`src/rtl/flash_spi_arbiter.sv`:
```
// Configuration SPI flash pin arbiter.
// Shares flash_cs/flash_clk/flash_si/flash_so between the JTAG USER1 pass-through
// (raw TCK-domain pins) and an internal READ (0x03) engine. JTAG pre-empts the
// engine, and every session is separated by at least CS_GAP cycles of CS high.
module flash_spi_arbiter #(
  parameter int unsigned CLK_DIV = 2,
  parameter int unsigned CS_GAP  = 4,
  parameter int unsigned LEN_W   = 16
) (
  input  logic             clk_in,
  input  logic             jtag1_reset,
  input  logic             jtag_cs,
  input  logic             jtag_clk,
  input  logic             jtag_si,
  input  logic             rd_req,
  input  logic [23:0]      rd_addr,
  input  logic [LEN_W-1:0] rd_len,
  output logic             rd_ack,
  output logic [7:0]       rd_data,
  output logic             rd_valid,
  output logic             rd_done,
  output logic             rd_abort,
  output logic             jtag_granted,
  output logic             collision,
  input  logic             collision_clr,
  output logic             flash_cs,
  output logic             flash_clk,
  output logic             flash_si,
  input  logic             flash_so
);

  localparam int unsigned DivW = (CLK_DIV > 1) ? $clog2(CLK_DIV) : 1;
  localparam int unsigned GapW = (CS_GAP > 0) ? $clog2(CS_GAP + 1) : 1;
  localparam logic [DivW-1:0] DivLoad = DivW'(CLK_DIV - 1);
  localparam logic [GapW-1:0] GapLoad = GapW'(CS_GAP);
  localparam logic [7:0]      CmdRead = 8'h03;

  typedef enum logic [2:0] {
    StIdle,
    StJtag,
    StCmd,
    StData,
    StGap
  } state_e;

  state_e state_q, state_d;

  // jtag_cs synchroniser; only CS crosses, SCK/MOSI are passed straight through.
  logic jcs_meta, jcs_s;

  logic [GapW-1:0]  gap_q, gap_d;
  logic [DivW-1:0]  div_q, div_d;
  logic [4:0]       bit_q, bit_d;
  logic [LEN_W-1:0] byte_q, byte_d;
  logic [LEN_W-1:0] len_q, len_d;
  logic [31:0]      shift_q, shift_d;
  logic [7:0]       rx_q, rx_d;
  logic [7:0]       data_q, data_d;
  logic             valid_q, valid_d;
  logic             ack_q, ack_d;
  logic             done_q, done_d;
  logic             abort_q, abort_d;
  logic             granted_q, granted_d;
  logic             coll_q, coll_d;
  logic             coll_set;
  logic             cs_q, cs_d;
  logic             sck_q, sck_d;
  logic             si_q, si_d;

  // Two-flop synchroniser for the JTAG chip select, idles high (deselected).
  always_ff @(posedge clk_in or posedge jtag1_reset) begin
    if (jtag1_reset) begin
      jcs_meta <= 1'b1;
      jcs_s    <= 1'b1;
    end else begin
      jcs_meta <= jtag_cs;
      jcs_s    <= jcs_meta;
    end
  end

  // State register; reset lands in the gap so CS is guaranteed high for CS_GAP cycles.
  always_ff @(posedge clk_in or posedge jtag1_reset) begin
    if (jtag1_reset) begin
      state_q   <= StGap;
      gap_q     <= GapLoad;
      div_q     <= '0;
      bit_q     <= '0;
      byte_q    <= '0;
      len_q     <= '0;
      shift_q   <= '0;
      rx_q      <= '0;
      data_q    <= '0;
      valid_q   <= 1'b0;
      ack_q     <= 1'b0;
      done_q    <= 1'b0;
      abort_q   <= 1'b0;
      granted_q <= 1'b0;
      coll_q    <= 1'b0;
      cs_q      <= 1'b1;
      sck_q     <= 1'b1;
      si_q      <= 1'b0;
    end else begin
      state_q   <= state_d;
      gap_q     <= gap_d;
      div_q     <= div_d;
      bit_q     <= bit_d;
      byte_q    <= byte_d;
      len_q     <= len_d;
      shift_q   <= shift_d;
      rx_q      <= rx_d;
      data_q    <= data_d;
      valid_q   <= valid_d;
      ack_q     <= ack_d;
      done_q    <= done_d;
      abort_q   <= abort_d;
      granted_q <= granted_d;
      coll_q    <= coll_d;
      cs_q      <= cs_d;
      sck_q     <= sck_d;
      si_q      <= si_d;
    end
  end

  // Next-state logic: ownership sequencing, mode-3 shifter and session accounting.
  always_comb begin
    state_d   = state_q;
    gap_d     = gap_q;
    div_d     = div_q;
    bit_d     = bit_q;
    byte_d    = byte_q;
    len_d     = len_q;
    shift_d   = shift_q;
    rx_d      = rx_q;
    data_d    = data_q;
    valid_d   = 1'b0;
    ack_d     = 1'b0;
    done_d    = 1'b0;
    abort_d   = 1'b0;
    granted_d = granted_q;
    cs_d      = cs_q;
    sck_d     = sck_q;
    si_d      = si_q;
    coll_set  = 1'b0;

    unique case (state_q)
      StIdle: begin
        // JTAG wins a tie with rd_req.
        if (!jcs_s) begin
          granted_d = 1'b1;
          state_d   = StJtag;
        end else if (rd_req) begin
          ack_d   = 1'b1;
          len_d   = rd_len;
          shift_d = {CmdRead, rd_addr};
          cs_d    = 1'b0;
          sck_d   = 1'b1;
          si_d    = 1'b0;
          div_d   = DivLoad;
          bit_d   = '0;
          byte_d  = '0;
          state_d = StCmd;
        end
      end

      StJtag: begin
        if (jcs_s) begin
          granted_d = 1'b0;
          gap_d     = GapLoad;
          state_d   = StGap;
        end
      end

      StCmd, StData: begin
        if (!jcs_s) begin
          // Pre-empted: drop the session at once; the partial byte is discarded.
          cs_d     = 1'b1;
          sck_d    = 1'b1;
          si_d     = 1'b0;
          abort_d  = 1'b1;
          coll_set = 1'b1;
          bit_d    = '0;
          byte_d   = '0;
          gap_d    = GapLoad;
          state_d  = StGap;
        end else if (div_q != '0) begin
          div_d = div_q - DivW'(1);
        end else begin
          div_d = DivLoad;
          sck_d = ~sck_q;
          if (sck_q) begin
            // Falling edge: present the next MOSI bit.
            if (state_q == StCmd) begin
              si_d    = shift_q[31];
              shift_d = {shift_q[30:0], 1'b0};
            end else begin
              si_d = 1'b0;
            end
          end else if (state_q == StCmd) begin
            // Rising edge in the command phase: the flash latches the bit.
            if (bit_q == 5'd31) begin
              bit_d   = '0;
              state_d = StData;
            end else begin
              bit_d = bit_q + 5'd1;
            end
          end else begin
            // Rising edge in the data phase: sample MISO.
            rx_d = {rx_q[6:0], flash_so};
            if (bit_q == 5'd7) begin
              bit_d   = '0;
              data_d  = {rx_q[6:0], flash_so};
              valid_d = 1'b1;
              if (byte_q == len_q) begin
                cs_d    = 1'b1;
                done_d  = 1'b1;
                byte_d  = '0;
                gap_d   = GapLoad;
                state_d = StGap;
              end else begin
                byte_d = byte_q + LEN_W'(1);
              end
            end else begin
              bit_d = bit_q + 5'd1;
            end
          end
        end
      end

      StGap: begin
        cs_d  = 1'b1;
        sck_d = 1'b1;
        if (!jcs_s) begin
          coll_set = 1'b1;
        end
        if (gap_q <= GapW'(1)) begin
          state_d = StIdle;
        end else begin
          gap_d = gap_q - GapW'(1);
        end
      end

      default: begin
        state_d = StGap;
        gap_d   = GapLoad;
      end
    endcase

    // Sticky collision flag; a same-cycle set beats the clear.
    if (coll_set) begin
      coll_d = 1'b1;
    end else if (collision_clr) begin
      coll_d = 1'b0;
    end else begin
      coll_d = coll_q;
    end
  end

  // Pin mux: raw JTAG pins while the registered owner bit says JTAG, else the engine.
  always_comb begin
    if (granted_q) begin
      flash_cs  = jtag_cs;
      flash_clk = jtag_clk;
      flash_si  = jtag_si;
    end else begin
      flash_cs  = cs_q;
      flash_clk = sck_q;
      flash_si  = si_q;
    end
  end

  assign rd_ack       = ack_q;
  assign rd_data      = data_q;
  assign rd_valid     = valid_q;
  assign rd_done      = done_q;
  assign rd_abort     = abort_q;
  assign jtag_granted = granted_q;
  assign collision    = coll_q;

endmodule

```
`config.mk`:
```
export PLATFORM = asap7
export DESIGN_NAME = flash_spi_arbiter
export DESIGN_NICKNAME = d
export VERILOG_FILES = /design/src/rtl/flash_spi_arbiter.sv
export SDC_FILE = /design/constraint.sdc
export NUM_CORES = 1
export LEC_CHECK = 0
export BUFFER_PORTS_ARGS = -buffer_cell BUFx2_ASAP7_75t_R
export CAP_MARGIN = 20
export CORE_MARGIN = 2.5
export CORE_UTILIZATION = 45
export CORNER = BC
export CTS_BUF_LIST = BUFx16f_ASAP7_75t_R
export DETAILED_ROUTE_END_ITERATION = 16
export PLACE_DENSITY = 0.68
export REMOVE_ABC_BUFFERS = 1
export SLEW_MARGIN = 40
export SYNTH_ARGS = -nofsm -noshare
export SYNTH_HDL_FRONTEND = slang
export SYNTH_SLANG_ARGS = --single-unit
```
`constraint.sdc`:
```
# times in ps, capacitances in fF
create_clock -name clk_in -period 360 [get_ports clk_in]
set_clock_uncertainty 20 [all_clocks]
set_input_delay 90 -clock clk_in [delete_from_list [all_inputs] [get_ports clk_in]]
set_output_delay 90 -clock clk_in [all_outputs]
set_load 1 [all_outputs]
```
After elaboration in Yosys (flattened, before gate mapping)
Index checks and enable logic that the tools add are counted.
{ "word_totals": {"regBits": 102, "inputBits": 48, "out_inout_bits": 17, "elab_cells": 168} }
{ "classes": {"n_addsub": 4, "order_cmp": 1, "n_eq_ne": 27, "mux": 92, "bitwise": 4, "n_reduce_logical": 20} }
{ "ops": {"columns": ["operator", "count"], "rows": [
  ["$mux W32", 6],
  ["$mux W16", 8],
  ["$pmux W32 S2", 1],
  ["$mux W3", 16],
  ["$mux W1", 44],
  ["$mux W5", 8],
  ["$pmux W16 S2", 1],
  ["$pmux W3 S4", 2],
  ["$reduce_and A8 Y1", 3],
  ["$ne A3 B3 Y1 const B", 7],
  ["$ne A2 B2 Y1 const B", 10],
  ["$add A16 B1 Y16 const B", 1],
  ["$eq A16 B16 Y1", 1],
  ["$reduce_and A5 Y1", 3],
  ["$reduce_and A7 Y1", 2],
  ["$ne A4 B4 Y1 const B", 3],
  ["$pmux W5 S2", 1],
  ["$reduce_and A4 Y1", 2],
  ["$eq A3 B2 Y1 const B", 2],
  ["$pmux W1 S2", 3],
  ["$pmux W1 S3", 2],
  ["$reduce_and A3 Y1", 2],
  ["$reduce_and A6 Y1", 1],
  ["$reduce_bool A2 Y1", 3],
  ["13 further kinds", 16]
]} }

Longest topological paths before layout
Gate-level depths: netlist of run 1.
{ "depth": {"depth_word": 8, "depth_mapped": 10, "ltp_nobuf": 7} }

Worst setup path after synthesis of run 1
OpenSTA, ideal clock, no wires.
{ "synth_path": {"path_type": "input-to-reg", "startpoint": "in rd_req", "endpoint": "reg byte_q[8]", "setup_time_ps": 14.5, "t_arrival_ps": 230.7, "required_time_ps": 325.5, "path_slack_ps": 94.7, "stages": 8, "path_buffers": 2, "cell_sequence": "INVx1 OR3x1 AO21x1 BUFx6f BUFx6f OR4x1 XOR2x2 AND2x4"} }
{ "synth_via": {"elab_chain_len": 2} }
{ "synth_rtl": {"columns": ["element", "line", "rtl"], "rows": [
  ["start: declaration", "15", "input logic rd_req,"],
  ["$ne A2 B2 Y1 (no source line)", null, null],
  ["$reduce_and A7 Y1 (no source line)", null, null],
  ["end signal: assignment", "107", "byte_q <= byte_d;"],
  ["end: declaration", "54", "logic [LEN_W-1:0] byte_q, byte_d;"]
]} }
No other way between the ends.
A chain may end at the register's enable or synchronous reset.

Final worst setup path of run 1
{ "layout_path": {"startpoint": "reg state_q[2]", "endpoint": "reg byte_q[3]"} }
{ "layout_via": {"elab_chain_len": 4, "word_cells_on_any_way": 13, "classes_between": "8 x eq/ne; 1 x mux; 4 x reduce/logical"} }
{ "layout_rtl": {"columns": ["element", "line", "rtl"], "rows": [
  ["start: declaration", "46", "state_e state_q, state_d;"],
  ["start signal: assignment", "84", "state_q <= StGap;"],
  ["start signal: assignment", "103", "state_q <= state_d;"],
  ["$eq A3 B2 Y1 (on tied branches)", "145, 198", null],
  ["$reduce_or A2 Y1", "145", "unique case (state_q)"],
  ["$ne A3 B3 Y1 (no source line) or $reduce_bool A2 Y1 (tied branches)", null, null],
  ["$reduce_and A7 Y1 (no source line)", null, null]
]} }
Several ways; a longest one is shown, not always the timed one.

==> flow_summary.ini, run 1 <==
[run_status]
status = finished clean

[setup_path]
critPathLaunchType = flip-flop
r2r_cells = 6
r2r-end = byte_q[3]$_DFFE_PP0P_
required_ps = 364
critPathArrivalTime_ps = 289
critical_path_class = flip-flop to flip-flop
cp_max_fo = 16
end_kind = flip-flop
timing.rr.start = state_q[2]$_DFFE_PP1P_
r2r_slack_ps = 75

[clock_network]
tritoncts = built
clock_sinks = 102
clockBufferDepth = 2
cts_root_buf = BUFx16f
cts_max_level = 3
clk_latency_ps = 40
cts.clk_slew.worst_paths_ps = 10
cts_setup_buffers = 0
cts_resized = 0
cts_buffers = 9
ctsHoldBuffers = 0

[power]
max-vdd-ir-drop_mv = 5.86
sw_frac_of_total = 0.359
power_frac_seq = 0.379
intPower_mw = 1.10
switchingPower_mw = 0.616
clkPwrFrac = 0.234
fin_total_pwr_mw = 1.72
comb_power_share = 0.388
p_leak_nw = 45.2
power_density_nw_per_um2 = 18900

[die]
die_h_um = 18.1
initial_core_util = 0.467
core_area_um2 = 166
dieArea_um2 = 328
ios = 65
placementRows = 47
fp.dieW_um = 18.1

[finish]
num_antenna_cells = 0
nNetsFinal = 692
layout_common_cells = DFFASRHQNx1, TIEHIx1, BUFx2
fin_area_um2 = 90.9
synthToLayoutAreaGrowth_pct = 17.3
final_layout_size_suffix_gt1_frac = 0.330

[synthesis]
syn_inst = 486
synth_area_um2 = 77.5
yosysWarnings = 1
synth_top_area_cell = DFFASRHQNx1
ys.flop_type = DFFASRHQNx1
yosysUniqueCellTypes = 36
synthTopCellsByArea = DFFASRHQNx1, NAND2x1, AOI21x1
synthDominantCellAreaShare = 0.499
ys_seq_area_frac = 0.499
synth-seq-cells = 102
avgSynthCellArea_um2 = 0.159
async_flop_share = 1.00

[drt]
detail_route.wl_per_cell_um = 1.92
first_iter_violations = 134
final_antenna_net_count = 0
wirelength_um = 1430
drc = 0
vias = 5004
avgViaCountPerCell = 6.73
firstDrtPassIters = 3

[sta]
hold_ws_ps = 12.3
finalSetupViolCount = 0
fin_ws_ps = 75.4
fmax_ghz = 3.51
hold_viol = 0
rsz0062_at_grt = no
relSlewSlack = 0.650
finalMaxSlewViolations = 0
fin_crit_ps = 285
timing.final.crit_share = 0.791
worst_pin_slew_ps = 112

[placed_design]
io_buffers = 64
gp_congestion = 0.551
place_area_um2 = 87.6
dpl.hpwl_um = 1060
post-place-ws_ps = 50.4

[worst_hold_path]
holdPathStages = 1
worstHoldStart = jcs_meta$_DFF_PP1_
hp-class = flip-flop to flip-flop
min_to = jcs_s$_DFF_PP1_

[grt]
grt_overflow_total = 0
grt_max_degree = 35
grt_util_all_layers = 0.0539
grt_pass1_vias = 4598
grt_pass1_wl_um = 2310

[job]
cap_violations = 0
-- how the worst max path moves through the flow --
stage | from | end | slack (ps) | cells past startpoint
after global routing | state_q[2]$_DFFE_PP1P_ | byte_q[3]$_DFFE_PP0P_ | 68 | 6
final | state_q[2]$_DFFE_PP1P_ | byte_q[3]$_DFFE_PP0P_ | 75 | 6
after floorplan | jtag1_reset | cs_q$_DFFE_PP1P_ | -22 | 1
after detailed placement | rd_req | byte_q[13]$_DFFE_PP0P_ | 50 | 8
after CTS | state_q[2]$_DFFE_PP1P_ | byte_q[3]$_DFFE_PP0P_ | 80 | 6
after global placement | rd_req | byte_q[5]$_DFFE_PP0P_ | 52 | 8
-- state kept, by name, indices dropped and copies added, names as in the netlist --
name and flops:
jcs_meta 1, shift_q 32, rd_ack 1, rd_abort 1, si_q 1, rd_done 1, sck_q 1, collision 1
bit_q 5, jcs_s 1, byte_q 16, rd_data 8, state_q 3, cs_q 1, gap_q 3, rx_q 7
len_q 16, div_q 1, rd_valid 1, jtag_granted 1
-- logic make-up after synthesis --
| family | synth area share |
|---|---|
| buffers and inverters | 0.0563 |
| AOI/OAI and AO/OA | 0.208 |
| xor gates and xnor gates | 0.0497 |
| other | 0.000565 |
| DFF | 0.499 |
| and+or+nand+nor | 0.186 |
-- cell usage after synthesis (all sizes together) (21+ instances only) --
| library cell | n |
|---|---|
| OAI21 | 22 |
| NAND2 | 60 |
| BUF | 29 |
| AO21 | 21 |
| AOI21 | 35 |
| OA21 | 34 |
| OA211 | 26 |
| AND2 | 22 |
| OR3 | 23 |
| XOR2 | 23 |
| INV | 33 |
| DFFASRHQN | 102 |
-- layout make-up --
cell class	instances	area, um^2
Sequential cell	102	38.7
Timing Repair Buffer	75	5.74
Inverter	33	1.57
Fill cell	887	74.9
Clock buffer	9	2.89
Multi-Input combinational cell	321	34.4
Tie cell	102	4.46
Clock inverter	7	0.423
Tap cell	94	2.74
-- routing by layer --
layer	up-vias	global-route usage	wire, um
M7	-	0	0
M6	0	0	0
M5	0	0.0143	48
M4	44	0.0276	168
M3	276	0.0994	670
M2	2810	0.124	539
M1	1874	-	-
-- worst max-delay path: stages, from the launching register on --
cell         delay [ps]
DFFASRHQNx1          67
INVx3                17
OR3x2                35
OAI21x1              38
OR2x2                25
AO21x2               30
AND3x2               30
-- stage by stage --
| step | setup TNS, ps | std cells | utilization |
|---|---|---|---|
| 6_report | 0 | 743 | 0.548 |
| 5_1_grt | 0 | 743 | 0.548 |
| 4_1_cts | 0 | 743 | 0.548 |
| 3_5_place_dp | 0 | 727 | 0.528 |
| 3_3_place_gp | 0 | 727 | 0.528 |
| 2_1_floorplan | -134 | 558 | - |
-- power groups by stage --
stage	Combinational [mW]	Sequential [mW]	Clock, mW
after global routing	0.700	0.657	0.416
after global placement	0.659	0.656	0
after detailed placement	0.666	0.656	0
final	0.665	0.649	0.401
after floorplan	0.569	0.649	0
after CTS	0.668	0.650	0.407
(Power assumes the default switching activity.)
==> run 2: changes to the inputs <==
- clock period: 360 -> 250 ps (I/O delays scaled with it)
==> run 2 against run 1 <==
Net effect:
- worst setup slack worse by 71 ps
- design area up 4.8%
- clock power up 52%
- power up 51%
- combinational power up 61%
- die area unchanged
==> flow_summary.ini, run 2 (same netlist as run 1, synthesis figures left out) <==
[run_status]
status = finished clean

[finish]
num_antenna_cells = 0
ff_latch_area_um2 = 38.7
instances_no_fill = 780
fin_area_um2 = 95.3
largest_reg_flops = 32
multiInputGateArea_um2 = 34.4
final_layout_size_suffix_gt1_frac = 0.367
synthToLayoutAreaGrowth_pct = 23.0
n_fill_cell = 869
utilization = 0.574
layout_common_cells = DFFASRHQNx1, TIEHIx1, BUFx2
reg.largest.list = shift_q (32), byte_q (16), len_q (16)
top_register = shift_q
nNetsFinal = 729

[die]
dieArea_um2 = 328
placementRows = 47
die_h_um = 18.1
initial_core_util = 0.467
ios = 65
fp.dieW_um = 18.1
core_area_um2 = 166

[setup_path]
path_delay_family = simple AND/OR/NAND/NOR gates
crit_slowest_cell = DFFASRHQNx1
cpMostUsedCell = OR3x1
critPathLaunchType = flip-flop
critPathArrivalTime_ps = 252
required_ps = 256
max_stage_delay_ps = 49
end_kind = flip-flop
r2r_slack_ps = 4
critical_path_class = flip-flop to flip-flop
path_cells = OR3x1, OR3x1, OR3x1, OR4x1, XOR2x2, AND2x4
cp_num_buf_inv = 0
cp_max_fo = 5

[drt]
firstDrtPassIters = 4
final_antenna_net_count = 0
wirelength_um = 1490
drc = 0
detail_route.wl_per_cell_um = 1.92
vias = 5178
avgViaCountPerCell = 6.64
first_iter_violations = 132

[placed_design]
dpl.hpwl_um = 1120
placed_cells = 763
post-place-ws_ps = -4.88
gp_congestion = 0.542
io_buffers = 64
place_area_um2 = 91.3

[clock_network]
cts_buffers = 9
clockBufferDepth = 2
clock_sinks = 102
cts.clk_slew.worst_paths_ps = 10
cts_root_buf = BUFx16f
cts_max_level = 3
cts_resized = 0
tritoncts = built
ctsHoldBuffers = 0
clk_latency_ps = 41

[grt]
grt_util_all_layers = 0.0564
grt_pass1_vias = 4828
grt_overflow_total = 0
grt_pass1_wl_um = 2420
grt_max_degree = 71

[sta]
fmax_ghz = 4.06
fin_ws_ps = 3.97
finalMaxSlewViolations = 0
hold_viol = 0
timing.final.crit_share = 0.984
worst_pin_slew_ps = 102
finalSetupViolCount = 0
relSlewSlack = 0.682
fin_crit_ps = 246
rsz0062_at_grt = no

[power]
p_leak_nw = 50.9
power_density_nw_per_um2 = 27200
max-vdd-ir-drop_mv = 8.67
fin_total_pwr_mw = 2.59

[job]
cap_violations = 0

[worst_hold_path]
hp-class = input pin to async pin
[run 2: cell count changes in the layout (fill, tap and decap cells not counted), sizes merged]
cell     previous run  this run
BUF                84       121
CKINVDC             0         2
INV                40        38
[run 2: area by class of cell]
class	instances	share of cell area
tie	102	0.0468
inverter	33	0.0165
timing repair buffer	112	0.0998
tap	94	0.0288
sequential	102	0.406
clock buffer	9	0.0303
multi-input combinational	321	0.361
clock inverter	7	0.0107
[run 2: stage by stage]
step | setup TNS, ps | hold WS (ps)
global route | 0 | 0.379
finish | 0 | 2.55
global placement | -63.5 | 11.8
floorplan | -5386 | 10.8
detailed placement | -96.7 | 12.5
CTS | 0 | 0.914
[run 2: report_power, final]
part	total, mW	internal (mW)	leakage, nW	switching (mW)
registers	0.915	0.764	11.4	0.152
clock network	0.608	0.344	3.37	0.264
logic	1.07	0.550	36.1	0.519
total	2.59	1.66	50.9	0.935
[run 2: what timing repair did]
action,CTS,global route
setup buffers,0,1
pin swaps,2,2
endpoints found under the setup margin,1,5
endpoints found under the hold margin,0,0
[run 2: final timing paths]
path / start / end / cells after the start
max in group asynchronous: jtag1_reset / byte_q[10]$_DFFE_PP0P_ / 3
min reg2reg: jcs_meta$_DFF_PP1_ / jcs_s$_DFF_PP1_ / 1
max: byte_q[0]$_DFFE_PP0P_ / byte_q[12]$_DFFE_PP0P_ / 6
max reg2reg: byte_q[0]$_DFFE_PP0P_ / byte_q[12]$_DFFE_PP0P_ / 6
min: jtag1_reset / byte_q[13]$_DFFE_PP0P_ / 2
min in group clk_in: jtag_cs / jcs_meta$_DFF_PP1_ / 1
[run 2: layer usage]
metal / vias up / global-route usage / wire length (um)
M2: 2933 / 0.127 / 564
M7: - / 0 / 0
M6: 0 / 0 / 0
M1: 1948 / - / -
M3: 256 / 0.107 / 721
M5: 0 / 0.0183 / 59
M4: 41 / 0.0242 / 148
==> run 3: changes to the inputs <==
- PLACE_DENSITY: 0.68 -> 0.72
==> run 3 against run 2 <==
Net effect:
- routed wire length is 0.80% lower
- sequential cell count did not move
- sequential share of layout area about the same
- via count is 0.89% higher
- non-clock buffer count increased by 3
- register-to-register slack about the same
- first-iteration DRC count down 20%
- clock-buffer cell count unchanged
- critical path depth is the same
- clock power fell by 3.3%
- largest power group unchanged
- highest routed layer unchanged
==> flow_summary.ini, run 3 (same netlist as run 1, synthesis figures left out) <==
[sta]
finalSetupViolCount = 0
fin_crit_ps = 247
finalMaxSlewViolations = 0
hold_ws_ps = 5.26
rsz0062_at_grt = no
timing.final.crit_share = 0.987
relSlewSlack = 0.755
fmax_ghz = 4.05
hold_viol = 0
worst_pin_slew_ps = 78.4

[clock_network]
cts_buffers = 9
clk_latency_ps = 39
clock_sinks = 102
cts_max_level = 3
clockBufferDepth = 2
ctsHoldBuffers = 0
cts_root_buf = BUFx16f
tritoncts = built
cts.clk_slew.worst_paths_ps = 11

[finish]
num_antenna_cells = 0
top_register = shift_q
largest_reg_flops = 32
synthToLayoutAreaGrowth_pct = 22.9
layout_common_cells = DFFASRHQNx1, TIEHIx1, BUFx2
final_layout_size_suffix_gt1_frac = 0.372
nNetsFinal = 732
fin_area_um2 = 95.2
reg.largest.list = shift_q (32), byte_q (16), len_q (16)

[drt]
firstDrtPassIters = 4
detail_route.wl_per_cell_um = 1.89
wirelength_um = 1480
drc = 0
first_iter_violations = 106
vias = 5224
avgViaCountPerCell = 6.67
final_antenna_net_count = 0

[power]
intPower_mw = 1.65
sw_frac_of_total = 0.357
clkPwrFrac = 0.229
power_density_nw_per_um2 = 27000
comb_power_share = 0.416
power_frac_seq = 0.356
max-vdd-ir-drop_mv = 7.92
switchingPower_mw = 0.918
p_leak_nw = 51.2

[setup_path]
critPathArrivalTime_ps = 252
end_kind = flip-flop
critPathLaunchType = flip-flop
critical_path_class = flip-flop to flip-flop
cp_max_fo = 5
r2r_slack_ps = 3
required_ps = 255

[job]
cap_violations = 0

[grt]
grt_pass1_wl_um = 2390
grt_util_all_layers = 0.0559
grt_pass1_vias = 4907
grt_max_degree = 57
grt_overflow_total = 0

[placed_design]
gp_congestion = 0.531
dpl.hpwl_um = 1140
io_buffers = 64
place_area_um2 = 91.6

[die]
core_area_um2 = 166
die_h_um = 18.1
placementRows = 47
ios = 65
initial_core_util = 0.467
fp.dieW_um = 18.1
dieArea_um2 = 328

[worst_hold_path]
hp-class = input pin to flip-flop

[run_status]
status = finished clean
run 3: cell count changes in the layout (fill, tap and decap cells not counted), sizes merged:
| cell | change |
|---|---|
| INV | +2 |
| CKINVDC | -2 |
| BUF | +3 |
run 3: final timing paths:
path,from,to,depth (start not counted)
min in group asynchronous,jtag1_reset,shift_q[28]$_DFFE_PP0P_,2
max in group asynchronous,jtag1_reset,rd_data[6]$_DFFE_PP0P_,3
hold / removal,jtag_cs,jcs_meta$_DFF_PP1_,1
setup reg to reg,byte_q[0]$_DFFE_PP0P_,byte_q[12]$_DFFE_PP0P_,6
hold reg to reg,jcs_meta$_DFF_PP1_,jcs_s$_DFF_PP1_,1
setup / recovery,byte_q[0]$_DFFE_PP0P_,byte_q[12]$_DFFE_PP0P_,6
run 3: critical path, stage by stage, from the launching register on:
cell and delay (ps):
DFFASRHQNx1 49, OR3x1 29, OR3x1 26, OR3x1 30
OR4x1 36, XOR2x2 28, AND2x4 13
run 3: area by class of cell:
class	instances	area, um^2
repair buffers	115	9.94
clock buffers	9	2.89
clock inverters	7	0.510
well taps	94	2.74
multi-input cells	321	34.4
fillers	802	70.6
tie cells	102	4.46
inverters	33	1.57
flip-flops and latches	102	38.7
run 3: per-stage QoR:
stage	utilization	setup WS, ps	power, mW	instances	TNS (ps)
after global placement	0.552	-3.28	1.97	765	-11.5
after global routing	0.574	0.350	2.66	783	0
final	0.574	3.29	2.57	783	0
after detailed placement	0.552	-3.69	1.99	765	-23.6
after floorplan	-	-105	1.76	558	-5386
after CTS	0.573	3.12	2.58	781	0
run 3: power by group through the flow:
stage | clock network (mW) | registers (mW) | logic [mW]
after detailed placement | 0 | 0.924 | 1.07
after floorplan | 0 | 0.935 | 0.820
after global routing | 0.613 | 0.926 | 1.12
after global placement | 0 | 0.923 | 1.05
after CTS | 0.595 | 0.917 | 1.07
final | 0.588 | 0.915 | 1.07
run 3: repair_timing:
action,CTS,global route
endpoints found under the hold margin,0,0
setup endpoints to repair,0,2
setup buffers,0,2
resized for setup,0,0
run 3: metal layers:
layer  routed length (um)  vias up  track usage
M2                    526     2920        0.118
M5                     93        0       0.0287
M3                    722      290        0.108
M7                      0        -            0
M1                      -     1954            -
M4                    139       60       0.0204
M6                      0        0            0
